This run uses the ASAP7 PDK with modified .lib files. The gates' delay, capacitance and power values were changed, so the results differ from those of the original ASAP7. The other PDK files (.lef, .gds, wire RC) are unchanged.

`src/rtl/mod_counter_bus_pkg.sv`:
```
// Shared types and constants for the bus-loadable modulo counter.
package mod_counter_pkg;

  typedef enum logic [1:0] {
    SEQ_DRIVE   = 2'd0,
    SEQ_RELEASE = 2'd1,
    SEQ_CAPTURE = 2'd2
  } seq_t;

  localparam int unsigned SYNC_STAGES_MIN = 2;

endpackage

```
`src/rtl/mod_counter_bus_if.sv`:
```
// Shared tri-state bus split into input, output and per-bit enable paths.
interface mod_counter_bus_if #(
  parameter int unsigned WIDTH = 8
);

  logic [WIDTH-1:0] bus_in;
  logic [WIDTH-1:0] bus_out;
  logic [WIDTH-1:0] bus_oe;

  modport master (
    input  bus_in,
    output bus_out,
    output bus_oe
  );

  modport slave (
    output bus_in,
    input  bus_out,
    input  bus_oe
  );

endinterface

```
`src/rtl/mod_counter_bus_ctrl_sync.sv`:
```
// N-bit multi-flop synchroniser for pad-level controls; rise_o flags a rising edge on bit 0.
module ctrl_sync #(
  parameter int unsigned N      = 1,
  parameter int unsigned STAGES = 2
) (
  input  logic         clk,
  input  logic         rst_n,
  input  logic [N-1:0] d_i,
  output logic [N-1:0] q_o,
  output logic         rise_o
);

  logic [N-1:0] sync_q [STAGES];
  logic [N-1:0] sync_d [STAGES];
  logic         prev_q;
  logic         prev_d;

  always_comb begin
    sync_d[0] = d_i;
    for (int i = 1; i < STAGES; i++) begin
      sync_d[i] = sync_q[i-1];
    end
    prev_d = sync_q[STAGES-1][0];
  end

  always_ff @(posedge clk or negedge rst_n) begin
    if (!rst_n) begin
      for (int i = 0; i < STAGES; i++) begin
        sync_q[i] <= '0;
      end
      prev_q <= 1'b0;
    end else begin
      sync_q <= sync_d;
      prev_q <= prev_d;
    end
  end

  assign q_o    = sync_q[STAGES-1];
  assign rise_o = sync_q[STAGES-1][0] & ~prev_q;

endmodule

```
`src/rtl/mod_counter_bus.sv`:
```
// Up/down modulo counter with synchronised pad controls and a release/capture bus load.
// Optional prescaler enabled by defining COUNTER_PRESCALE_EN.
module mod_counter_bus
  import mod_counter_pkg::*;
#(
  parameter int unsigned WIDTH       = 8,
  parameter int unsigned MOD_VALUE   = 256,
  parameter int unsigned SYNC_STAGES = 2,
  parameter int unsigned PRESCALE    = 4
) (
  input  logic                    clk,
  input  logic                    rst_n,
  input  logic                    en_in,
  input  logic                    dir_in,
  input  logic                    load_in,
  input  logic                    oe_in,
  mod_counter_bus_if.master       bus,
  output logic [WIDTH-1:0]        count,
  output logic                    tc_pulse,
  output logic                    busy
);

  localparam int unsigned SyncDepth =
      (SYNC_STAGES < SYNC_STAGES_MIN) ? SYNC_STAGES_MIN : SYNC_STAGES;
  localparam logic [WIDTH-1:0] MaxVal = WIDTH'(MOD_VALUE - 1);

  logic [3:0] ctrl_s;
  logic       en_s;
  logic       dir_s;
  logic       oe_s;
  logic       load_pulse;

  // Bit 0 carries load so the synchroniser's edge detector sees it.
  ctrl_sync #(
    .N      (4),
    .STAGES (SyncDepth)
  ) u_ctrl_sync (
    .clk    (clk),
    .rst_n  (rst_n),
    .d_i    ({oe_in, en_in, dir_in, load_in}),
    .q_o    (ctrl_s),
    .rise_o (load_pulse)
  );

  assign oe_s  = ctrl_s[3];
  assign en_s  = ctrl_s[2];
  assign dir_s = ctrl_s[1];

  seq_t             seq_q, seq_d;
  logic [WIDTH-1:0] count_q, count_d;
  logic             tc_q, tc_d;
  logic             step;

  // Load sequence: state register.
  always_ff @(posedge clk or negedge rst_n) begin
    if (!rst_n) begin
      seq_q <= SEQ_DRIVE;
    end else begin
      seq_q <= seq_d;
    end
  end

  // Load sequence: next state. Edges arriving mid-sequence are dropped.
  always_comb begin
    seq_d = seq_q;
    unique case (seq_q)
      SEQ_DRIVE:   if (load_pulse) seq_d = SEQ_RELEASE;
      SEQ_RELEASE: seq_d = SEQ_CAPTURE;
      SEQ_CAPTURE: seq_d = SEQ_DRIVE;
      default:     seq_d = SEQ_DRIVE;
    endcase
  end

  // Load sequence: outputs, from registered state only.
  always_comb begin
    busy       = (seq_q != SEQ_DRIVE);
    bus.bus_oe = (seq_q == SEQ_DRIVE) ? {WIDTH{oe_s}} : '0;
  end

`ifdef COUNTER_PRESCALE_EN
  localparam int unsigned PsW = (PRESCALE > 1) ? $clog2(PRESCALE) : 1;
  localparam logic [PsW-1:0] PsMax = PsW'(PRESCALE - 1);

  logic [PsW-1:0] ps_q, ps_d;

  assign step = en_s && (ps_q == PsMax);

  always_comb begin
    ps_d = ps_q;
    if (seq_q == SEQ_CAPTURE) begin
      ps_d = '0;
    end else if (step) begin
      ps_d = '0;
    end else if (en_s) begin
      ps_d = ps_q + PsW'(1);
    end
  end

  always_ff @(posedge clk or negedge rst_n) begin
    if (!rst_n) begin
      ps_q <= '0;
    end else begin
      ps_q <= ps_d;
    end
  end
`else
  assign step = en_s;
`endif

  always_comb begin
    count_d = count_q;
    tc_d    = 1'b0;
    if (seq_q == SEQ_CAPTURE) begin
      count_d = (32'(bus.bus_in) >= MOD_VALUE) ? MaxVal : bus.bus_in;
    end else if (step) begin
      if (!dir_s) begin
        if (count_q == MaxVal) begin
          count_d = '0;
          tc_d    = 1'b1;
        end else begin
          count_d = count_q + WIDTH'(1);
        end
      end else begin
        if (count_q == '0) begin
          count_d = MaxVal;
          tc_d    = 1'b1;
        end else begin
          count_d = count_q - WIDTH'(1);
        end
      end
    end
  end

  always_ff @(posedge clk or negedge rst_n) begin
    if (!rst_n) begin
      count_q <= '0;
      tc_q    <= 1'b0;
    end else begin
      count_q <= count_d;
      tc_q    <= tc_d;
    end
  end

  assign count       = count_q;
  assign tc_pulse    = tc_q;
  assign bus.bus_out = count_q;

endmodule

```
`src/flat_wrapper.sv`:
```
// flat-port wrapper written by rule: the top's interface ports become plain ports
module mod_counter_bus_flat import mod_counter_pkg::*;
#(
  parameter int unsigned WIDTH       = 8,
  parameter int unsigned MOD_VALUE   = 256,
  parameter int unsigned SYNC_STAGES = 2,
  parameter int unsigned PRESCALE    = 4
)
  (clk, rst_n, en_in, dir_in, load_in, oe_in, count, tc_pulse, busy, bus_bus_in, bus_bus_out, bus_bus_oe);
  mod_counter_bus_if #(.WIDTH(WIDTH)) bus_i ();
  input  logic clk;
  input  logic rst_n;
  input  logic en_in;
  input  logic dir_in;
  input  logic load_in;
  input  logic oe_in;
  output logic [WIDTH-1:0] count;
  output logic tc_pulse;
  output logic busy;
  input wire logic [$bits(bus_i.bus_in)-1:0] bus_bus_in;
  output wire logic [$bits(bus_i.bus_out)-1:0] bus_bus_out;
  output wire logic [$bits(bus_i.bus_oe)-1:0] bus_bus_oe;
  assign bus_i.bus_in = bus_bus_in;
  assign bus_bus_out = bus_i.bus_out;
  assign bus_bus_oe = bus_i.bus_oe;
  mod_counter_bus #(.WIDTH(WIDTH), .MOD_VALUE(MOD_VALUE), .SYNC_STAGES(SYNC_STAGES), .PRESCALE(PRESCALE)) u_core (.clk(clk), .rst_n(rst_n), .en_in(en_in), .dir_in(dir_in), .load_in(load_in), .oe_in(oe_in), .bus(bus_i), .count(count), .tc_pulse(tc_pulse), .busy(busy));
endmodule
```
`config.mk`:
```
export PLATFORM = asap7
export DESIGN_NAME = mod_counter_bus_flat
export DESIGN_NICKNAME = d
export VERILOG_FILES = /design/src/rtl/mod_counter_bus_pkg.sv /design/src/rtl/mod_counter_bus_if.sv /design/src/rtl/mod_counter_bus_ctrl_sync.sv /design/src/rtl/mod_counter_bus.sv /design/src/flat_wrapper.sv
export SDC_FILE = /design/constraint.sdc
export NUM_CORES = 1
export LEC_CHECK = 0
export BUFFER_PORTS_ARGS = -buffer_cell BUFx4_ASAP7_75t_R
export CAP_MARGIN = 10
export CORE_ASPECT_RATIO = 0.6
export CORE_MARGIN = 3
export CORE_UTILIZATION = 50
export CORNER = TC
export CTS_CLUSTER_SIZE = 40
export DETAILED_ROUTE_END_ITERATION = 8
export PLACE_DENSITY_LB_ADDON = 0.08
export SLEW_MARGIN = 20
export SYNTH_ARGS = -nofsm -noshare
export SYNTH_HDL_FRONTEND = slang
export SYNTH_SLANG_ARGS = --single-unit
export TC_NLDM_LIB_FILES = /design/modified/asap7sc7p5t_AO_RVT_TT_nldm_211120.lib /design/modified/asap7sc7p5t_INVBUF_RVT_TT_nldm_220122.lib /design/modified/asap7sc7p5t_OA_RVT_TT_nldm_211120.lib /design/modified/asap7sc7p5t_SIMPLE_RVT_TT_nldm_211120.lib /design/modified/asap7sc7p5t_SEQ_RVT_TT_nldm_220123.lib
```
`constraint.sdc`:
```
# times in ps, capacitances in fF
create_clock -name clk -period 440 [get_ports clk]
set_input_delay 66 -clock clk [delete_from_list [all_inputs] [get_ports clk]]
set_output_delay 66 -clock clk [all_outputs]
set_load 2 [all_outputs]
```
`asap7_excerpts/config.mk`:
```
# Excerpt of asap7/config.mk
# The design's config.mk overrides what is set with ?=.
export DONT_USE_CELLS          = *x1p*_ASAP7* *xp*_ASAP7*
export DONT_USE_CELLS          += SDF* ICG*
export IO_PLACER_H             ?= M4
export IO_PLACER_V             ?= M5
export PLACE_DENSITY ?= 0.60
export MIN_ROUTING_LAYER       ?= M2
export MIN_CLK_ROUTING_LAYER   ?= M4
export MAX_ROUTING_LAYER       ?= M7
```
`asap7_excerpts/tech.lef`:
```
# Excerpt of asap7/lef/asap7_tech_1x_201209.lef
LAYER M1
  TYPE ROUTING ;
  DIRECTION VERTICAL ;
  PITCH 0.036 ;
  WIDTH 0.018 ;
END M1
LAYER M2
  TYPE ROUTING ;
  DIRECTION HORIZONTAL ;
  WIDTH 0.018 ;
  PITCH 0.045 0.036 ;
END M2
LAYER M3
  TYPE ROUTING ;
  DIRECTION VERTICAL ;
  PITCH 0.036 ;
  WIDTH 0.018 ;
END M3
LAYER M4
  TYPE ROUTING ;
  DIRECTION HORIZONTAL ;
  PITCH 0.048 ;
  WIDTH 0.024 ;
END M4
LAYER M5
  TYPE ROUTING ;
  DIRECTION VERTICAL ;
  PITCH 0.048 ;
  WIDTH 0.024 ;
END M5
LAYER M6
  TYPE ROUTING ;
  DIRECTION HORIZONTAL ;
  PITCH 0.064 ;
  WIDTH 0.032 ;
END M6
LAYER M7
  TYPE ROUTING ;
  DIRECTION VERTICAL ;
  PITCH 0.064 ;
  WIDTH 0.032 ;
  TYPE ROUTING ;
  DIRECTION VERTICAL ;
END M7
# Excerpt of asap7/lef/asap7sc7p5t_28_R_1x_220121a.lef
SITE asap7sc7p5t
  CLASS CORE ;
  SIZE 0.054 BY 0.270 ;
END asap7sc7p5t
```
`asap7_excerpts/setRC.tcl`:
```
# Excerpt of asap7/setRC.tcl
# kohm/um and fF/um, for estimates until the routed wires are extracted.
set_layer_rc -layer M2 -resistance 4.62311E-02 -capacitance 1.84542E-01
set_layer_rc -layer M3 -resistance 3.63251E-02 -capacitance 1.53955E-01
set_layer_rc -layer M4 -resistance 2.03083E-02 -capacitance 1.89434E-01
set_layer_rc -layer M5 -resistance 1.93005E-02 -capacitance 1.71593E-01
set_layer_rc -layer M6 -resistance 1.18619E-02 -capacitance 1.76146E-01
set_layer_rc -layer M7 -resistance 1.25311E-02 -capacitance 1.47030E-01
set_wire_rc -signal -resistance 3.23151E-02 -capacitance 1.73323E-01
set_wire_rc -clock -resistance 5.13971E-02 -capacitance 1.44549E-01
```
`asap7_excerpts/modified/cells.lib`:
```
/* modified .lib: these are not the original PDK's values */
/* Excerpt of the modified library that the flow read. Cells: for some kinds of gate, the type with
   the most total area after synthesis (run 1). Some cells of the worst setup path after synthesis
   (run 1) are included. Some of that path's arcs have their delay table, with only the index points
   near the path's slews and loads. The other tables are samples, cut to their first index points.
   Units and nominal conditions, the same in each file, are given once. Other cells, attributes and
   tables are omitted. */
/* /design/modified/asap7sc7p5t_AO_RVT_TT_nldm_211120.lib (modified) */
library (asap7sc7p5t_AO_RVT_TT_nldm_211120) {
  delay_model : table_lookup;
  capacitive_load_unit (1,ff);
  leakage_power_unit : "1pW";
  time_unit : "1ps";
  voltage_unit : "1V";
  nom_voltage : 0.7;
  lu_table_template (delay_template_7x7_x1) {
    variable_1 : input_net_transition;
    variable_2 : total_output_net_capacitance;
  }
  power_lut_template (power_template_7x7_x1) {
    variable_1 : input_transition_time;
    variable_2 : total_output_net_capacitance;
  }
  cell (AO21x1_ASAP7_75t_R) {
    area : 0.08748;
    leakage_power () {
      value : 239.026;
    }
    pin (Y) {
      direction : output;
      function : "(A1 * A2) + (B)";
      timing () {
        related_pin : "A1";
        timing_sense : positive_unate;
        timing_type : combinational;
        cell_rise (delay_template_7x7_x1) {
          index_1 ("5, 10");
          index_2 ("0.72, 1.44, 2.88");
          values ( \
            "23.055, 27.5802, 35.8028", \
            "24.587, 29.1099, 37.325" \
          );
        }
      }
      internal_power () {
        related_pin : "B";
        when : "(!A1 * !A2)";
        rise_power (power_template_7x7_x1) {
          index_1 ("5, 10");
          index_2 ("0.72, 1.44, 2.88");
          values ( \
            "0.0990506, 0.103023, 0.106276", \
            "0.0949738, 0.0987223, 0.102094" \
          );
        }
      }
    }
    pin (A1) {
      direction : input;
      capacitance : 0.700592;
    }
    pin (A2) {
      direction : input;
      capacitance : 0.718225;
    }
    pin (B) {
      direction : input;
      capacitance : 0.719129;
    }
  }
}
/* /design/modified/asap7sc7p5t_INVBUF_RVT_TT_nldm_220122.lib (modified) */
library (asap7sc7p5t_INVBUF_RVT_TT_nldm_211120) {
  lu_table_template (delay_template_7x7_x1) {
    variable_1 : input_net_transition;
    variable_2 : total_output_net_capacitance;
  }
  power_lut_template (power_template_7x7_x1) {
    variable_1 : input_transition_time;
    variable_2 : total_output_net_capacitance;
  }
  cell (BUFx2_ASAP7_75t_R) {
    area : 0.0729;
    leakage_power () {
      value : 186.904;
    }
    pin (Y) {
      direction : output;
      function : "A";
      timing () {
        related_pin : "A";
        timing_sense : positive_unate;
        timing_type : combinational;
        cell_rise (delay_template_7x7_x1) {
          index_1 ("5, 10, 20");
          index_2 ("1.44, 2.88");
          values ( \
            "21.938, 26.2332", \
            "24.2409, 28.4458", \
            "28.4259, 32.6592" \
          );
        }
      }
      internal_power () {
        related_pin : "A";
        rise_power (power_template_7x7_x1) {
          index_1 ("5, 10");
          index_2 ("1.44, 2.88");
          values ( \
            "0.123393, 0.129294", \
            "0.120805, 0.126216" \
          );
        }
      }
    }
    pin (A) {
      direction : input;
      capacitance : 0.598392;
    }
  }
  cell (INVx1_ASAP7_75t_R) {
    area : 0.04374;
    leakage_power () {
      value : 50.1356;
    }
    pin (Y) {
      direction : output;
      function : "!A";
      timing () {
        related_pin : "A";
        timing_sense : negative_unate;
        timing_type : combinational;
        cell_rise (delay_template_7x7_x1) {
          index_1 ("5, 10, 20");
          index_2 ("0.72, 1.44, 2.88");
          values ( \
            "11.3277, 16.1396, 25.5438", \
            "14.267, 19.0501, 28.3932", \
            "19.0128, 25.0405, 34.7099" \
          );
        }
      }
    }
    pin (A) {
      direction : input;
      capacitance : 0.737714;
    }
  }
}
/* /design/modified/asap7sc7p5t_OA_RVT_TT_nldm_211120.lib (modified) */
library (asap7sc7p5t_OA_RVT_TT_nldm_211120) {
  lu_table_template (delay_template_7x7_x1) {
    variable_1 : input_net_transition;
    variable_2 : total_output_net_capacitance;
  }
  cell (OA211x2_ASAP7_75t_R) {
    area : 0.11664;
    leakage_power () {
      value : 141.017;
    }
    pin (Y) {
      direction : output;
      function : "(A1 * B * C) + (A2 * B * C)";
      timing () {
        related_pin : "A2";
        timing_sense : positive_unate;
        timing_type : combinational;
        cell_rise (delay_template_7x7_x1) {
          index_1 ("20, 40, 80");
          index_2 ("1.44, 2.88");
          values ( \
            "40.4873, 46.1153", \
            "48.0711, 53.6236", \
            "58.5541, 64.2897" \
          );
        }
      }
    }
    pin (A1) {
      direction : input;
      capacitance : 0.488092;
    }
    pin (A2) {
      direction : input;
      capacitance : 0.516908;
    }
    pin (B) {
      direction : input;
      capacitance : 0.393812;
    }
    pin (C) {
      direction : input;
      capacitance : 0.404454;
    }
  }
}
/* /design/modified/asap7sc7p5t_SIMPLE_RVT_TT_nldm_211120.lib (modified) */
library (asap7sc7p5t_SIMPLE_RVT_TT_nldm_211120) {
  lu_table_template (delay_template_7x7_x1) {
    variable_1 : input_net_transition;
    variable_2 : total_output_net_capacitance;
  }
  cell (AND2x2_ASAP7_75t_R) {
    area : 0.08748;
    leakage_power () {
      value : 133.31;
    }
    pin (Y) {
      direction : output;
      function : "(A * B)";
      timing () {
        related_pin : "A";
        timing_sense : positive_unate;
        timing_type : combinational;
        cell_rise (delay_template_7x7_x1) {
          index_1 ("5, 10, 20");
          index_2 ("1.44, 2.88");
          values ( \
            "25.5081, 30.2117", \
            "27.0981, 31.7876", \
            "30.1285, 34.81" \
          );
        }
      }
    }
    pin (A) {
      direction : input;
      capacitance : 0.492993;
    }
    pin (B) {
      direction : input;
      capacitance : 0.536848;
    }
  }
  cell (NAND2x1_ASAP7_75t_R) {
    area : 0.08748;
    leakage_power () {
      value : 104.008;
    }
    pin (Y) {
      direction : output;
      function : "(!A) + (!B)";
      timing () {
        related_pin : "A";
        timing_sense : negative_unate;
        timing_type : combinational;
        cell_rise (delay_template_7x7_x1) {
          index_1 ("5, 10");
          index_2 ("0.72, 1.44, 2.88");
          values ( \
            "10.6884, 13.7415, 19.6965", \
            "12.4553, 15.6086, 21.5437" \
          );
        }
      }
    }
    pin (A) {
      direction : input;
      capacitance : 0.970379;
    }
    pin (B) {
      direction : input;
      capacitance : 0.970524;
    }
  }
  cell (NOR2x1_ASAP7_75t_R) {
    area : 0.08748;
    leakage_power () {
      value : 72.2153;
    }
    pin (Y) {
      direction : output;
      function : "(!A * !B)";
    }
    pin (A) {
      direction : input;
      capacitance : 1.1015;
    }
    pin (B) {
      direction : input;
      capacitance : 1.1189;
    }
  }
  cell (NOR3x1_ASAP7_75t_R) {
    area : 0.16038;
    pin (Y) {
      direction : output;
      function : "(!A * !B * !C)";
      timing () {
        related_pin : "C";
        timing_sense : negative_unate;
        timing_type : combinational;
        cell_rise (delay_template_7x7_x1) {
          index_1 ("40, 80");
          index_2 ("1.44, 2.88, 5.76");
          values ( \
            "42.4969, 54.5305, 76.7858", \
            "51.0069, 65.0592, 89.9908" \
          );
        }
      }
    }
    pin (A) {
      direction : input;
      capacitance : 1.44742;
    }
    pin (B) {
      direction : input;
      capacitance : 1.40603;
    }
    pin (C) {
      direction : input;
      capacitance : 1.35872;
    }
  }
  cell (OR3x1_ASAP7_75t_R) {
    area : 0.08748;
    leakage_power () {
      value : 108.665;
    }
    pin (Y) {
      direction : output;
      function : "(A) + (B) + (C)";
      timing () {
        related_pin : "A";
        timing_sense : positive_unate;
        timing_type : combinational;
        cell_rise (delay_template_7x7_x1) {
          index_1 ("10, 20, 40");
          index_2 ("0.72, 1.44");
          values ( \
            "25.0173, 30.1183", \
            "29.8185, 34.9319", \
            "36.1325, 41.3722" \
          );
        }
      }
    }
    pin (A) {
      direction : input;
      capacitance : 0.656575;
    }
    pin (B) {
      direction : input;
      capacitance : 0.613899;
    }
    pin (C) {
      direction : input;
      capacitance : 0.614216;
    }
  }
  cell (OR4x1_ASAP7_75t_R) {
    area : 0.10206;
    pin (Y) {
      direction : output;
      function : "(A) + (B) + (C) + (D)";
      timing () {
        related_pin : "A";
        timing_sense : positive_unate;
        timing_type : combinational;
        cell_fall (delay_template_7x7_x1) {
          index_1 ("20, 40, 80");
          index_2 ("1.44, 2.88, 5.76");
          values ( \
            "65.052, 76.048, 94.4948", \
            "74.5772, 85.4871, 103.948", \
            "89.3525, 100.996, 120.007" \
          );
        }
      }
    }
    pin (A) {
      direction : input;
      capacitance : 0.661754;
    }
    pin (B) {
      direction : input;
      capacitance : 0.612559;
    }
    pin (C) {
      direction : input;
      capacitance : 0.608032;
    }
    pin (D) {
      direction : input;
      capacitance : 0.629628;
    }
  }
  cell (TIEHIx1_ASAP7_75t_R) {
    area : 0.04374;
    leakage_power () {
      value : 1.42924;
    }
    pin (H) {
      direction : output;
      function : "1";
    }
  }
  cell (XOR2x2_ASAP7_75t_R) {
    area : 0.16038;
    leakage_power () {
      value : 423.552;
    }
    pin (Y) {
      direction : output;
      function : "(A * !B) + (!A * B)";
      timing () {
        related_pin : "A";
        timing_sense : positive_unate;
        timing_type : combinational;
        when : "!B";
        cell_rise (delay_template_7x7_x1) {
          index_1 ("5, 10");
          index_2 ("1.44, 2.88, 5.76");
          values ( \
            "37.8516, 44.2711, 55.273", \
            "39.8338, 46.2489, 57.2506" \
          );
        }
      }
    }
    pin (A) {
      direction : input;
      capacitance : 0.810337;
    }
    pin (B) {
      direction : input;
      capacitance : 0.855387;
    }
  }
}
/* /design/modified/asap7sc7p5t_SEQ_RVT_TT_nldm_220123.lib (modified) */
library (asap7sc7p5t_SEQ_RVT_TT_nldm_220123) {
  lu_table_template (delay_template_7x7) {
    variable_1 : input_net_transition;
    variable_2 : total_output_net_capacitance;
  }
  power_lut_template (passive_power_template_7x1) {
    variable_1 : input_transition_time;
  }
  cell (DFFASRHQNx1_ASAP7_75t_R) {
    area : 0.37908;
    leakage_power () {
      value : 461.688;
    }
    pin (QN) {
      direction : output;
      function : "IQN";
      timing () {
        related_pin : "CLK";
        timing_sense : non_unate;
        timing_type : rising_edge;
        cell_fall (delay_template_7x7) {
          index_1 ("5, 10");
          index_2 ("2.88, 5.76");
          values ( \
            "90.0696, 108.065", \
            "92.3868, 110.382" \
          );
        }
      }
    }
    pin (CLK) {
      direction : input;
      capacitance : 0.532334;
      internal_power () {
        when : "(!D * !RESETN * !SETN * !QN)";
        rise_power (passive_power_template_7x1) {
          index_1 ("5, 10");
          values ( \
            "0.264344, 0.261467" \
          );
        }
      }
    }
    pin (D) {
      direction : input;
      capacitance : 0.645931;
    }
    pin (RESETN) {
      direction : input;
      capacitance : 0.850758;
    }
    pin (SETN) {
      direction : input;
      capacitance : 1.24137;
    }
    ff (IQN,IQNN) {
      clear : "!SETN";
      clocked_on : "CLK";
      next_state : "!D";
      preset : "!RESETN";
    }
  }
}
```
# results with the modified .lib
# Use of the excerpt's cells after synthesis (run 1)
[synth_cell_usage]
columns = ["lib_cell", "count", "total_area_um2"]
rows = [
  ["DFFASRHQNx1", 20, 7.582],
  ["BUFx2", 17, 1.239],
  ["AO21x1", 11, 0.962],
  ["INVx1", 19, 0.831],
  ["OA211x2", 7, 0.816],
  ["AND2x2", 8, 0.700],
  ["OR3x1", 6, 0.525],
  ["OR4x1", 4, 0.408],
  ["NAND2x1", 4, 0.350],
  ["NOR2x1", 4, 0.350],
  ["NOR3x1", 2, 0.321],
  ["XOR2x2", 2, 0.321],
  ["TIEHIx1", 1, 0.044],
  ["types not in the excerpt (12)", 27, 3.208],
  ["all cells", 132, 17.656],
]

# Slew, load and delay along the worst setup path after synthesis (run 1)
# Ideal clock, no wire load.
[synth_launch]
path_kind = "reg-to-reg"
launch_clk_at_ps = 0.0
[synth_arcs]
columns = ["lib_cell", "arc", "edge_in_out", "input_transition_ps", "load_fF", "arc_delay_ps"]
rows = [
  ["DFFASRHQNx1", "CLK->QN", "rise->fall", 0.0, 5.27, 102.7],
  ["OR4x1", "A->Y", "fall->fall", 71.5, 2.55, 95.1],
  ["NOR3x1", "C->Y", "fall->rise", 46.3, 1.68, 45.9],
  ["OA211x2", "A2->Y", "rise->rise", 66.2, 0.66, 51.9],
  ["OR3x1", "A->Y", "rise->rise", 16.6, 0.65, 27.7],
]
[synth_capture]
t_arrival_ps = 323.2
required_time_ps = 407.2
path_slack_ps = 84.0

# results with the modified .lib
==> run summary, run 1 <==
The critical path endpoint category is an output port. The hold violation count in the final report is 0. The pin count of the biggest net entering global routing is 21. Of the post-synthesis cell area, the dominant cell type holds 0.429.

The fraction of final layout cells with drive strength greater than 1 is 0.397. The static leakage came out at 22.5 nW. The synthesized netlist cell count came out at 132.

The count of inserted antenna diode cells came out at 0. The type of the worst setup path is reg2out. The clock period minus worst slack came out at 409 ps. The first TritonRoute pass finished after 2 iterations. The die span in y is 10.6 um. The worst slew margin relative to its limit is 0.653. The period utilization came out at 0.930.

The die span in x came out at 13.7 um. The clock latency on the worst-skew pair is 67 ps. The overall global routing resource usage is 0.0389. Using the TritonRoute via totals, the vias-per-cell ratio works out to 6.36. Global routing finished with a remaining overflow of 0. The clock net in this run drives a total of 20 sinks. The transition time at the pin with the least slew margin came out at 111 ps. The first global-routing pass estimated 691 um of wire. Setup repair after global routing left no endpoint under its margin. The count of buffers added on input and output ports is 39. The sum of net half-perimeters after detailed placement came out at 376 um. Timing analysis after detailed placement gives a worst setup slack of 61.0 ps. TritonCTS built the clock tree. The final weighted congestion in routability-driven placement is 0.519.

The amount of wire on M3 after detailed routing came out at 195 um. Setup slack on the critical path of the routed design comes to 31.0 ps. The number of maximum-capacitance violations came out at 0.

The sequential cell area fraction in the yosys report came out at 0.429. The routed layout has 1374 vias. Of all cell types, the one taking the most synthesized area is DFFASRHQNx1.

In the final timing run, aggregate negative setup slack is 0 ps. In this run the power density over the cells is 9640 mW/mm^2. The total area inside the core boundary comes to 32.9 sq um.

The mean post-synth cell area is 0.134 sq um. The overall power of the completed layout is 0.222 mW. The clock transition time at the flip-flop clock pins of the worst setup and hold paths is 52 ps. The required arrival time at the worst endpoint came out at 374 ps. The area growth from synthesis to layout is 30.2%.

The largest driver fanout on the critical path is 8. The number of global-route vias before repair came out at 1261. Counting along the longest clock path gives a buffer depth of 2. The largest vdd supply drop is 2.67 mV. The post-synthesis instance area came out at 17.7 sq um. The area enclosed by the die boundary is 145 sq um. Buffers inserted during clock tree synthesis total 3. The flow ran to the end, and the final reports show no timing, DRC or antenna violations. After the first detailed-routing iteration, the DRC count stood at 33. The path class of the tightest hold or removal check is in2async. After synthesis, the netlist uses 25 different library cells. Clock tree synthesis selected as its root buffer the cell BUFx2. Pin placement for this block handled 40 I/O pins. The number of nets still failing antenna checks after routing is 0. The final-report max-slew violation count came to 0.

The element type at the critical path start is a flop. The synthesized design contains 20 register bits. The effective utilization at floorplan is 0.537. After floorplanning, the core was divided into 16 placement rows. The setup clock skew after layout came out at 6.22 ps. The final layout contains 199 nets. Summed over all nets, wire length on M4 after detailed routing comes to 85 um. After detailed routing, the number of remaining DRC violations is 0.

The data arrival at the endpoint of the critical path came out at 343 ps. By area the synthesized netlist is led by DFFASRHQNx1 (43%), BUFx2 (7.0%), AO21x1 (5.5%). The final wirelength came out at 458 um. The mean routed wirelength per cell came out at 2.12 um.

The warning count from the yosys run is 1. The top achievable clock speed is 2440 MHz. The proportion of synthesized flip-flops having asynchronous set or reset is 1.00. The routed length on M2 is 159 um. The number of setup violations in the final report came out at 0.

Among all flip-flop cells after synthesis, the most frequent one is DFFASRHQNx1. CTS built an H-tree with a depth of 1.
## state kept, by name, summed over array words and instances, names as in the netlist
name,cells
u_core.seq_q,2
u_core.u_ctrl_sync.q_o,4
u_core.bus.bus_out,8
u_core.u_ctrl_sync.prev_q,1
u_core.u_ctrl_sync.sync_d,4
u_core.tc_pulse,1
## through the flow
step            util  cell area, sq um  cells  hold slack (ps)
6_report       0.699              23.0    216             12.9
3_3_place_gp   0.677              22.3    207             69.9
5_1_grt        0.699              23.0    216             11.1
4_1_cts        0.697              22.9    216             13.2
3_5_place_dp   0.677              22.3    207             70.3
2_1_floorplan      -              18.5    151             37.6
## layout by cell type (no fill, tap or decap), drive strengths merged, types with 4 or more instances in the layout
| cell type | Yosys | routed |
|---|---|---|
| BUF | 18 | 50 |
| INV | 20 | 21 |
| DFFASRHQN | 20 | 20 |
| TIEHI | 1 | 20 |
| AO21 | 11 | 11 |
| AND2 | 8 | 8 |
| AND3 | 7 | 7 |
| OA211 | 7 | 7 |
| AND4 | 6 | 6 |
| OR3 | 6 | 6 |
| NAND2 | 4 | 4 |
| OR4 | 4 | 4 |
| NOR2 | 4 | 4 |
## where the power goes
part | switching (mW) | internal, mW
logic | 0.0593 | 0.0565
registers | 0.0205 | 0.0593
clock network | 0.0201 | 0.00574
## synthesized netlist by cell type (all sizes together) (4+ instances only)
cell type	number
AND2	8
AND3	7
AND4	6
AO21	11
BUF	18
DFFASRHQN	20
INV	20
NAND2	4
NOR2	4
OA211	7
OR3	6
OR4	4
## worst max-delay path, cell delays in order, from the launching register on
cell	delay, ps
DFFASRHQNx1	127
NAND2x1	42
NOR2x2	51
BUFx4	56
## final timing paths
check	start	depth (start not counted)	end	slack [ps]
worst max-delay path	u_core.seq_q[0]$_DFFE_PN0P_	3	bus_bus_oe[6]	31
worst min-delay path	rst_n	2	u_core.bus.bus_out[2]$_DFFE_PN0P_	13
worst min register to register	u_core.u_ctrl_sync.sync_d[0]$_DFF_PN0_	1	u_core.u_ctrl_sync.q_o[0]$_DFF_PN0_	68
min in group clk	load_in	2	u_core.u_ctrl_sync.sync_d[0]$_DFF_PN0_	19
max in group asynchronous	rst_n	2	u_core.seq_q[1]$_DFFE_PN0P_	396
worst max register to register	u_core.bus.bus_out[0]$_DFFE_PN0P_	4	u_core.bus.bus_out[6]$_DFFE_PN0P_	52
## what timing repair did
item | in CTS | in global routing
hold buffers | 5 | 0
setup buffers | 0 | 0
setup endpoints to repair | 0 | 8
gates resized for setup | 0 | 1
hold endpoints to repair | 24 | 0
## logic make-up (layout without fill, tap and decap cells)
logic type,after synthesis,after routing,share of synthesized area
other,1,20,0.00248
AOI/OAI and AO/OA,25,25,0.167
DFF,20,20,0.429
buffers and inverters,38,71,0.129
xor gates and xnor gates,3,3,0.0273
and+or+nand+nor,45,45,0.245
## area by class of cell
type	instances	area (sq um)
inverters	20	0.889
tie cells	20	0.875
multi-input cells	73	7.81
clock buffers	3	0.219
flip-flops and latches	20	7.58
repair buffers	47	4.61
well taps	32	0.933
clock inverters	1	0.0729
fillers	177	9.90
## per-layer routing
| layer | GRT usage | up-vias | share of wire |
|---|---|---|---|
| M1 | - | 518 | - |
| M2 | 0.0786 | 735 | 0.35 |
| M3 | 0.0674 | 101 | 0.43 |
| M4 | 0.0350 | 20 | 0.19 |
| M5 | 0.0113 | 0 | 0.037 |
| M6 | 0 | 0 | 0 |
| M7 | 0 | - | 0 |
Power figures use the tool's default switching activity.
==> inputs of run 2 (changes only) <==
Settings changed: ABC_AREA from default to 1, CORE_ASPECT_RATIO 0.6 to 1.25.
# results with the modified .lib
==> run summary, run 2 <==
The synthesized flop and latch total came to 20 (unchanged). The quantity of I/O buffers inserted on ports is 39 (unchanged). The total of fill cells in the finished design came out at 223 (was 177). The pin count of the biggest net entering global routing is 21 (unchanged). The clock transition time at the flip-flop clock pins of the worst setup and hold paths is 53 ps (was 52 ps). Leading cell types in the layout, fill and taps excluded: BUFx4 (39), INVx1 (21), DFFASRHQNx1 (20), TIEHIx1 (20), NAND2x1 (18) (was BUFx4 (39), DFFASRHQNx1 (20), TIEHIx1 (20)). The total vias in the final route was 1294 (was 1374). The longest individual stage delay on the worst path is 116 ps (was 127 ps). The post-CTS setup buffer count is 0 (unchanged). The post-layout instance area came out at 25.4 sq um (was 23.0 sq um). The setup clock skew after layout came out at 6.23 ps (was 6.22 ps).

The synthesized netlist cell count is 146 (was 132). The largest delay contributor family on the critical path is flip-flops (unchanged). The count of distinct cell types in the synthesized netlist came out at 26 (was 25). The count of TritonRoute iterations in the first routing pass came out at 2 (unchanged). The final instance count without filler cells is 248 (was 216). The required arrival time at the worst endpoint is 374 ps (about the same). The data arrival at the endpoint of the critical path came out at 338 ps (was 343 ps).

The type of the worst setup path was reg2out (unchanged). The cell taking the most area after synthesis is DFFASRHQNx1 (unchanged). The number of placement rows came out at 25 (was 16).

The static leakage came to 22.2 nW (was 22.5 nW). The hold violation count in the final report came out at 0 (unchanged). The effective utilization at floorplan is 0.522 (was 0.537). The leading register cell type out of synthesis is DFFASRHQNx1 (unchanged). The overall global routing resource usage is 0.0339 (was 0.0389). The most frequent standard cell in the layout excluding fill and tap cells was BUFx4 (unchanged). The sum of buffers and inverters on the critical path came out at 1 (unchanged). The most frequently used cell type in the post-synthesis netlist was INVx1 (was DFFASRHQNx1).

The kind of path behind the tightest hold check is in2async (unchanged). Ordered cell list for the critical path: NAND2x1 > NOR2x1 > BUFx4 (was NAND2x1 > NOR2x2 > BUFx4). The number of maximum-capacitance violations is 0 (unchanged). The warning count from the yosys run is 1 (unchanged). The mean post-synth cell area is 0.134 sq um (about the same). The die span in y came out at 13.0 um (was 10.6 um). The transition time at the pin with the least slew margin came out at 109 ps (was 111 ps). The first-pass GRT wire length is 654 um (was 691 um). The top achievable clock speed is 2470 MHz (was 2440 MHz). The setup slack on the worst flop-to-flop path came to 91 ps (was 52 ps). The final wirelength came out at 398 um (was 458 um). The worst setup path endpoint is bus_bus_oe[2] (was bus_bus_oe[6]). The period utilization came out at 0.918 (was 0.930). The area taken by flip-flops and latches was 7.58 sq um (unchanged). The post-layout worst setup margin came out at 35.9 ps (was 31.0 ps).

The maximum level of the CTS H-tree was 1 (unchanged). The post-cts gate resize count came to 0 (unchanged). The count of inserted antenna diode cells came out at 0 (unchanged). Result of the run: complete, no violations (unchanged). The post-placement worst setup slack is 93.8 ps (was 61.0 ps). The largest driver fanout on the critical path came out at 8 (unchanged). The total overflow reported by the global router is 0 (unchanged). The start of the worst register-to-register path is u_core.bus.bus_out[0]$_DFFE_PN0P_ (unchanged). The worst-path cell with the longest stage delay is DFFASRHQNx1 (unchanged). The number of placed instances, taps included came to 239 (was 207).

The core area is 37.5 sq um (was 32.9 sq um). The area enclosed by the die boundary came out at 151 sq um (was 145 sq um). The worst slew margin relative to its limit is 0.659 (was 0.653). The start point of the critical path was u_core.seq_q[0]$_DFFE_PN0P_ (unchanged). The I/O pin count came out at 40 (unchanged). List of most frequent post-synthesis cells: INVx1 (21), DFFASRHQNx1 (20), NAND2x1 (18) (was DFFASRHQNx1 (20), INVx1 (19), BUFx2 (17)). The post-synthesis instance area came out at 19.6 sq um (was 17.7 sq um). The post-detailed-route via-to-cell ratio is 5.22 (was 6.36). The area of the multi-input gates is 9.05 sq um (was 7.81 sq um). The cell area power density was 8070 mW/mm^2 (was 9640 mW/mm^2). The post-route setup TNS came out at 0 ps (unchanged).

The final weighted congestion in routability-driven placement came out at 0.482 (was 0.519). The clock tree root driver cell was BUFx2 (unchanged). The number of buffers inserted during clock tree synthesis is 3 (unchanged). The fraction of final layout cells with drive strength greater than 1 was 0.389 (was 0.397).

The mean routed wirelength per cell came out at 1.60 um (was 2.12 um). Setup repair after global routing missed its margin: no (unchanged). The largest vdd supply drop came out at 4.04 mV (was 2.67 mV). The number of setup violations in the final report is 0 (unchanged). The element type at the critical path start is a flop (unchanged). The critical path endpoint category is an output port (unchanged).

The clock latency on the worst-skew pair is 65 ps (was 67 ps). The number of flip-flops under the largest register name is 8 (unchanged). The path depth of the worst reg2reg path was 7 (was 4). The number of nets still failing antenna checks after routing came out at 0 (unchanged).

The number of global-route vias before repair came out at 1308 (was 1261). The clock period minus worst slack came out at 404 ps (was 409 ps). The capture instance of the worst register-to-register path was u_core.bus.bus_out[7]$_DFFE_PN0P_ (was u_core.bus.bus_out[6]$_DFFE_PN0P_). The die span in x is 11.6 um (was 13.7 um). The TritonCTS clock tree is done (unchanged).

The cell count along the critical path is 3 (unchanged). The final-report max-slew violation count is 0 (unchanged). Synth area leaders: DFFASRHQNx1 (39%), NAND3x1 (11%), NAND2x1 (8.0%) (was DFFASRHQNx1 (43%), BUFx2 (7.0%), AO21x1 (5.5%)). The area growth from synthesis to layout is 29.6% (was 30.2%). The placed standard-cell area came to 24.8 sq um (was 22.3 sq um). The sum of net half-perimeters after detailed placement is 348 um (was 376 um). The proportion of synthesized flip-flops having asynchronous set or reset is 1.00 (unchanged). The number of clock sinks came out at 20 (unchanged). The number of buffers on the longest clock path was 2 (unchanged). The number of nets in the final layout came to 213 (was 199). The top-area cell type share of the netlist area came out at 0.387 (was 0.429). The sequential cell area fraction in the yosys report is 0.387 (was 0.429).

The initial DRC count came out at 45 (was 33). The count of unresolved DRC violations after routing came out at 0 (unchanged).
-- run 2: cell count changes after synthesis, moves of 5 or more --
| cell | before | now |
|---|---|---|
| NAND2x2 | 0 | 7 |
| OAI21x1 | 1 | 10 |
| AO22x1 | 0 | 6 |
| AND3x1 | 7 | 1 |
| AO21x1 | 11 | 3 |
| OR3x1 | 6 | 0 |
| OA211x2 | 7 | 0 |
| INVx2 | 1 | 7 |
| AND4x1 | 6 | 1 |
| NAND3x1 | 1 | 13 |
| AND2x2 | 8 | 2 |
| NAND2x1 | 4 | 18 |
-- run 2: power by group --
part / leakage [nW] / internal [mW] / switching (mW)
registers: 5.53 / 0.0533 / 0.0157
logic: 16.3 / 0.0452 / 0.0654
clock network: 0.356 / 0.00575 / 0.0197
-- run 2: per-stage QoR --
stage	hold WS [ps]	total power [mW]	utilization
after detailed placement	71.0	0.183	0.659
after CTS	13.2	0.208	0.677
after floorplan	37.6	0.156	-
after global routing	10.7	0.215	0.677
final	13.5	0.205	0.677
after global placement	69.9	0.182	0.659
-- run 2: kinds of logic (layout without fill, tap and decap cells) --
logic type | Yosys count | in the layout | share of synthesized area
AO/OA/AOI/OAI | 26 | 26 | 0.158
AND/OR/NAND/NOR | 48 | 48 | 0.287
XOR/XNOR | 2 | 2 | 0.0171
buffers and inverters | 49 | 82 | 0.149
flip-flops | 20 | 20 | 0.387
other | 1 | 20 | 0.00223
-- run 2: worst reg2reg max path, stage by stage, from the launching register on --
cell,delay (ps)
DFFASRHQNx1,135
NAND2x2,47
INVx3,22
NAND2x2,30
INVx3,21
NAND3x1,25
AOI21x1,25
OAI21x1,25
-- run 2: layer usage --
layer	routed length [um]	GRT usage	vias up
M1	-	-	519
M2	137	0.0651	696
M3	172	0.0614	62
M4	67	0.0283	17
M5	20	0.0123	0
M6	0	0	0
M7	0	0	-
-- run 2: worst min-delay path by stage --
stage	from	end	cells after the start
after floorplan	rst_n	u_core.bus.bus_out[0]$_DFFE_PN0P_	0
after global placement	u_core.u_ctrl_sync.sync_d[0]$_DFF_PN0_	u_core.u_ctrl_sync.q_o[0]$_DFF_PN0_	1
after detailed placement	u_core.u_ctrl_sync.sync_d[0]$_DFF_PN0_	u_core.u_ctrl_sync.q_o[0]$_DFF_PN0_	1
after CTS	rst_n	u_core.bus.bus_out[3]$_DFFE_PN0P_	2
after global routing	rst_n	u_core.bus.bus_out[3]$_DFFE_PN0P_	2
final	rst_n	u_core.bus.bus_out[3]$_DFFE_PN0P_	2
-- run 2: what timing repair did --
| item | CTS | global route |
|---|---|---|
| hold endpoints to repair | 24 | 0 |
| endpoints found under the setup margin | 0 | 0 |
| hold buffers | 5 | 0 |
-- run 2: cell type report --
type	instances	share of cell area
Multi-Input combinational cell	76	0.356
Clock buffer	3	0.00861
Timing Repair Buffer	45	0.174
Clock inverter	1	0.00287
Inverter	33	0.0677
Sequential cell	20	0.298
Tie cell	20	0.0344
Tap cell	50	0.0574
==> inputs of run 3 (changes only) <==
Settings changed: RECOVER_POWER from default to 100, SYNTH_HIERARCHICAL from default to 1, SYNTH_MINIMUM_KEEP_SIZE from default to 0.
# results with the modified .lib
==> run summary, run 3 <==
Result of the run: complete, no violations (unchanged). The cell taking the most area after synthesis is DFFASRHQNx1 (unchanged). The number of setup violations in the final report is 0 (unchanged). The sum of buffers and inverters on the critical path came out at 3 (was 1). The clock transition time at the flip-flop clock pins of the worst setup and hold paths came out at 51 ps (was 53 ps).

The warning count from the yosys run came to 34 (was 1). The longest individual stage delay on the worst path is 94 ps (was 116 ps). The synthesized netlist cell count is 166 (was 146). The overall global routing resource usage was 0.0348 (was 0.0339).

List of most frequent post-synthesis cells: INVx1 (31), NAND2x1 (21), DFFASRHQNx1 (20) (was INVx1 (21), DFFASRHQNx1 (20), NAND2x1 (18)). The post-detailed-route via-to-cell ratio came out at 5.06 (was 5.22). Setup repair after global routing missed its margin: no (unchanged).

The smallest hold slack is 21.0 ps (was 13.5 ps). The utilization after layout is 0.655 (was 0.677). The required arrival time at the worst endpoint came to 374 ps (about the same). The sequential cell area fraction in the yosys report is 0.356 (was 0.387).

The mean routed wirelength per cell is 1.64 um (was 1.60 um). The area taken by flip-flops and latches was 7.58 sq um (unchanged). The cell area power density is 7290 mW/mm^2 (was 8070 mW/mm^2). The largest driver fanout on the critical path came to 8 (unchanged). The final weighted congestion in routability-driven placement came out at 0.474 (was 0.482). The number of clock sinks is 20 (unchanged). The setup clock skew after layout is 6.59 ps (was 6.23 ps). The element type at the critical path start is a flop (unchanged). The pin count of the biggest net entering global routing is 21 (unchanged). Leading cell types in the layout, fill and taps excluded: BUFx4 (38), INVx1 (35), NAND2x1 (24) (was BUFx4 (39), INVx1 (21), DFFASRHQNx1 (20), TIEHIx1 (20), NAND2x1 (18)). The critical path endpoint category is an output port (unchanged). The die span in y came out at 13.3 um (was 13.0 um).

The number of maximum-capacitance violations is 0 (unchanged). The count of distinct cell types in the synthesized netlist came out at 25 (was 26). The worst-path cell with the longest stage delay is DFFASRHQNx1 (unchanged). The count of unresolved DRC violations after routing is 0 (unchanged).

The synthesized flop and latch total is 20 (unchanged). The area enclosed by the die boundary was 157 sq um (was 151 sq um). The number of nets in the final layout is 231 (was 213).

The fraction of final layout cells with drive strength greater than 1 is 0.356 (was 0.389). The post-synthesis instance area came out at 21.3 sq um (was 19.6 sq um). The total overflow reported by the global router came to 0 (unchanged). The quantity of I/O buffers inserted on ports is 39 (unchanged). The proportion of synthesized flip-flops having asynchronous set or reset came out at 1.00 (unchanged). The first-pass GRT wire length is 691 um (was 654 um). The kind of path behind the tightest hold check is in2reg (was in2async). The number of placed instances, taps included was 257 (was 239).

The hold violation count in the final report came out at 0 (unchanged). The count of inserted antenna diode cells is 0 (unchanged). The mean post-synth cell area is 0.128 sq um (was 0.134 sq um). The clock tree root driver cell is BUFx2 (unchanged).

The final-report max-slew violation count came out at 0 (unchanged). The clock latency on the worst-skew pair is 65 ps (about the same). The number of nets still failing antenna checks after routing came out at 0 (unchanged). The final wirelength came out at 440 um (was 398 um). The die span in x was 11.8 um (was 11.6 um). The largest delay contributor family on the critical path is buffers and inverters (was flip-flops). The number of buffers inserted during clock tree synthesis was 3 (unchanged). The transition time at the pin with the least slew margin is 147 ps (was 109 ps). The worst slew margin relative to its limit was 0.541 (was 0.659). The number of buffers on the longest clock path came to 2 (unchanged).

The area growth from synthesis to layout came out at 24.7% (was 29.6%). The number of flip-flops under the largest register name came out at 8 (unchanged). Synth area leaders: DFFASRHQNx1 (36%), NAND2x1 (8.6%), NAND3x1 (7.5%) (was DFFASRHQNx1 (39%), NAND3x1 (11%), NAND2x1 (8.0%)).

The TritonCTS clock tree is done (unchanged). The sum of net half-perimeters after detailed placement is 383 um (was 348 um). The final instance count without filler cells came out at 268 (was 248). The clock period minus worst slack was 413 ps (was 404 ps). The area of the multi-input gates is 9.23 sq um (was 9.05 sq um).

The maximum level of the CTS H-tree is 1 (unchanged). The effective utilization at floorplan came out at 0.526 (was 0.522). The type of the worst setup path is reg2out (unchanged). Ordered cell list for the critical path: INVx1 > OR3x1 > INVx2 > BUFx4 (was NAND2x1 > NOR2x1 > BUFx4). The core area is 40.6 sq um (was 37.5 sq um). The data arrival at the endpoint of the critical path is 347 ps (was 338 ps). The I/O pin count came out at 40 (unchanged). The period utilization came out at 0.938 (was 0.918). The leading register cell type out of synthesis was DFFASRHQNx1 (unchanged). The count of TritonRoute iterations in the first routing pass is 2 (unchanged).

The post-route setup TNS is 0 ps (unchanged). The static leakage is 23.1 nW (was 22.2 nW). The number of global-route vias before repair is 1385 (was 1308). The total vias in the final route is 1356 (was 1294). The total of fill cells in the finished design is 241 (was 223). The top achievable clock speed is 2420 MHz (was 2470 MHz). The initial DRC count is 10 (was 45). The largest vdd supply drop is 2.80 mV (was 4.04 mV). The most frequently used cell type in the post-synthesis netlist is INVx1 (unchanged).

The most frequent standard cell in the layout excluding fill and tap cells is BUFx4 (unchanged). The top-area cell type share of the netlist area came out at 0.356 (was 0.387). The number of placement rows is 26 (was 25).
## run 3: changes by cell type after synthesis, sizes merged, moves of 2 or more
cell	delta
INV	+15
AND2	+3
BUF	+3
NAND2	+2
OA21	-2
OAI22	+2
OR3	+2
XOR2	-2
## run 3: stage by stage
| step | area, sq um | power, mW | setup WS, ps |
|---|---|---|---|
| floorplan | 22.1 | 0.151 | 76.7 |
| global placement | 26.1 | 0.172 | 67.1 |
| detailed placement | 26.1 | 0.173 | 60.6 |
| CTS | 26.9 | 0.200 | 4.98 |
| global route | 26.6 | 0.204 | 10.2 |
| finish | 26.6 | 0.194 | 27.1 |
## run 3: timing repair
| item | in CTS | in global routing |
|---|---|---|
| setup buffers | 2 | 0 |
| setup endpoints to repair | 8 | 8 |
| hold buffers | 5 | 0 |
| pin swaps | 0 | 0 |
| hold endpoints to repair | 24 | 0 |
| gates resized for setup | 0 | 1 |
## run 3: worst paths after layout
| check | slack [ps] | cells after the start | endpoint | startpoint |
|---|---|---|---|---|
| worst min register to register | 70 | 1 | u_core/u_ctrl_sync/q_o[1]$_DFF_PN0_ | u_core/u_ctrl_sync/sync_d[1]$_DFF_PN0_ |
| min in group asynchronous | 25 | 2 | u_core/bus.bus_out[6]$_DFFE_PN0P_ | rst_n |
| worst min-delay path | 21 | 2 | u_core/u_ctrl_sync/sync_d[2]$_DFF_PN0_ | en_in |
| worst max register to register | 44 | 7 | u_core/bus.bus_out[6]$_DFFE_PN0P_ | u_core/bus.bus_out[0]$_DFFE_PN0P_ |
| max in group asynchronous | 381 | 2 | u_core/u_ctrl_sync/q_o[3]$_DFF_PN0_ | rst_n |
| worst max-delay path | 27 | 4 | bus_bus_oe[3] | u_core/seq_q[0]$_DFFE_PN0P_ |
## run 3: area by class of cell
class / count / area share
repair buffers: 47 / 0.171
multi-input cells: 77 / 0.347
tie cells: 20 / 0.0329
clock buffers: 4 / 0.0126
flip-flops and latches: 20 / 0.285
well taps: 52 / 0.0570
inverters: 48 / 0.0938
## run 3: kinds of logic (layout without fill, tap and decap cells)
logic type	Yosys count	in the layout	share of synthesized area
and+or+nand+nor	54	54	0.316
other	2	20	0.00410
buffers and inverters	67	99	0.196
AOI/OAI and AO/OA	23	23	0.128
DFF	20	20	0.356
## run 3: power by group
group | switching [mW] | internal [mW] | total (mW)
Clock | 0.0187 | 0.00791 | 0.0266
Sequential | 0.0147 | 0.0520 | 0.0667
Combinational | 0.0608 | 0.0398 | 0.101
## run 3: layer usage
layer | vias up | wire length, um | global-route usage
M3 | 65 | 225 | 0.0727
M2 | 709 | 125 | 0.0571
M6 | 0 | 0 | 0
M4 | 29 | 53 | 0.0231
M7 | - | 0 | 0
M5 | 0 | 36 | 0.0172
M1 | 553 | - | -
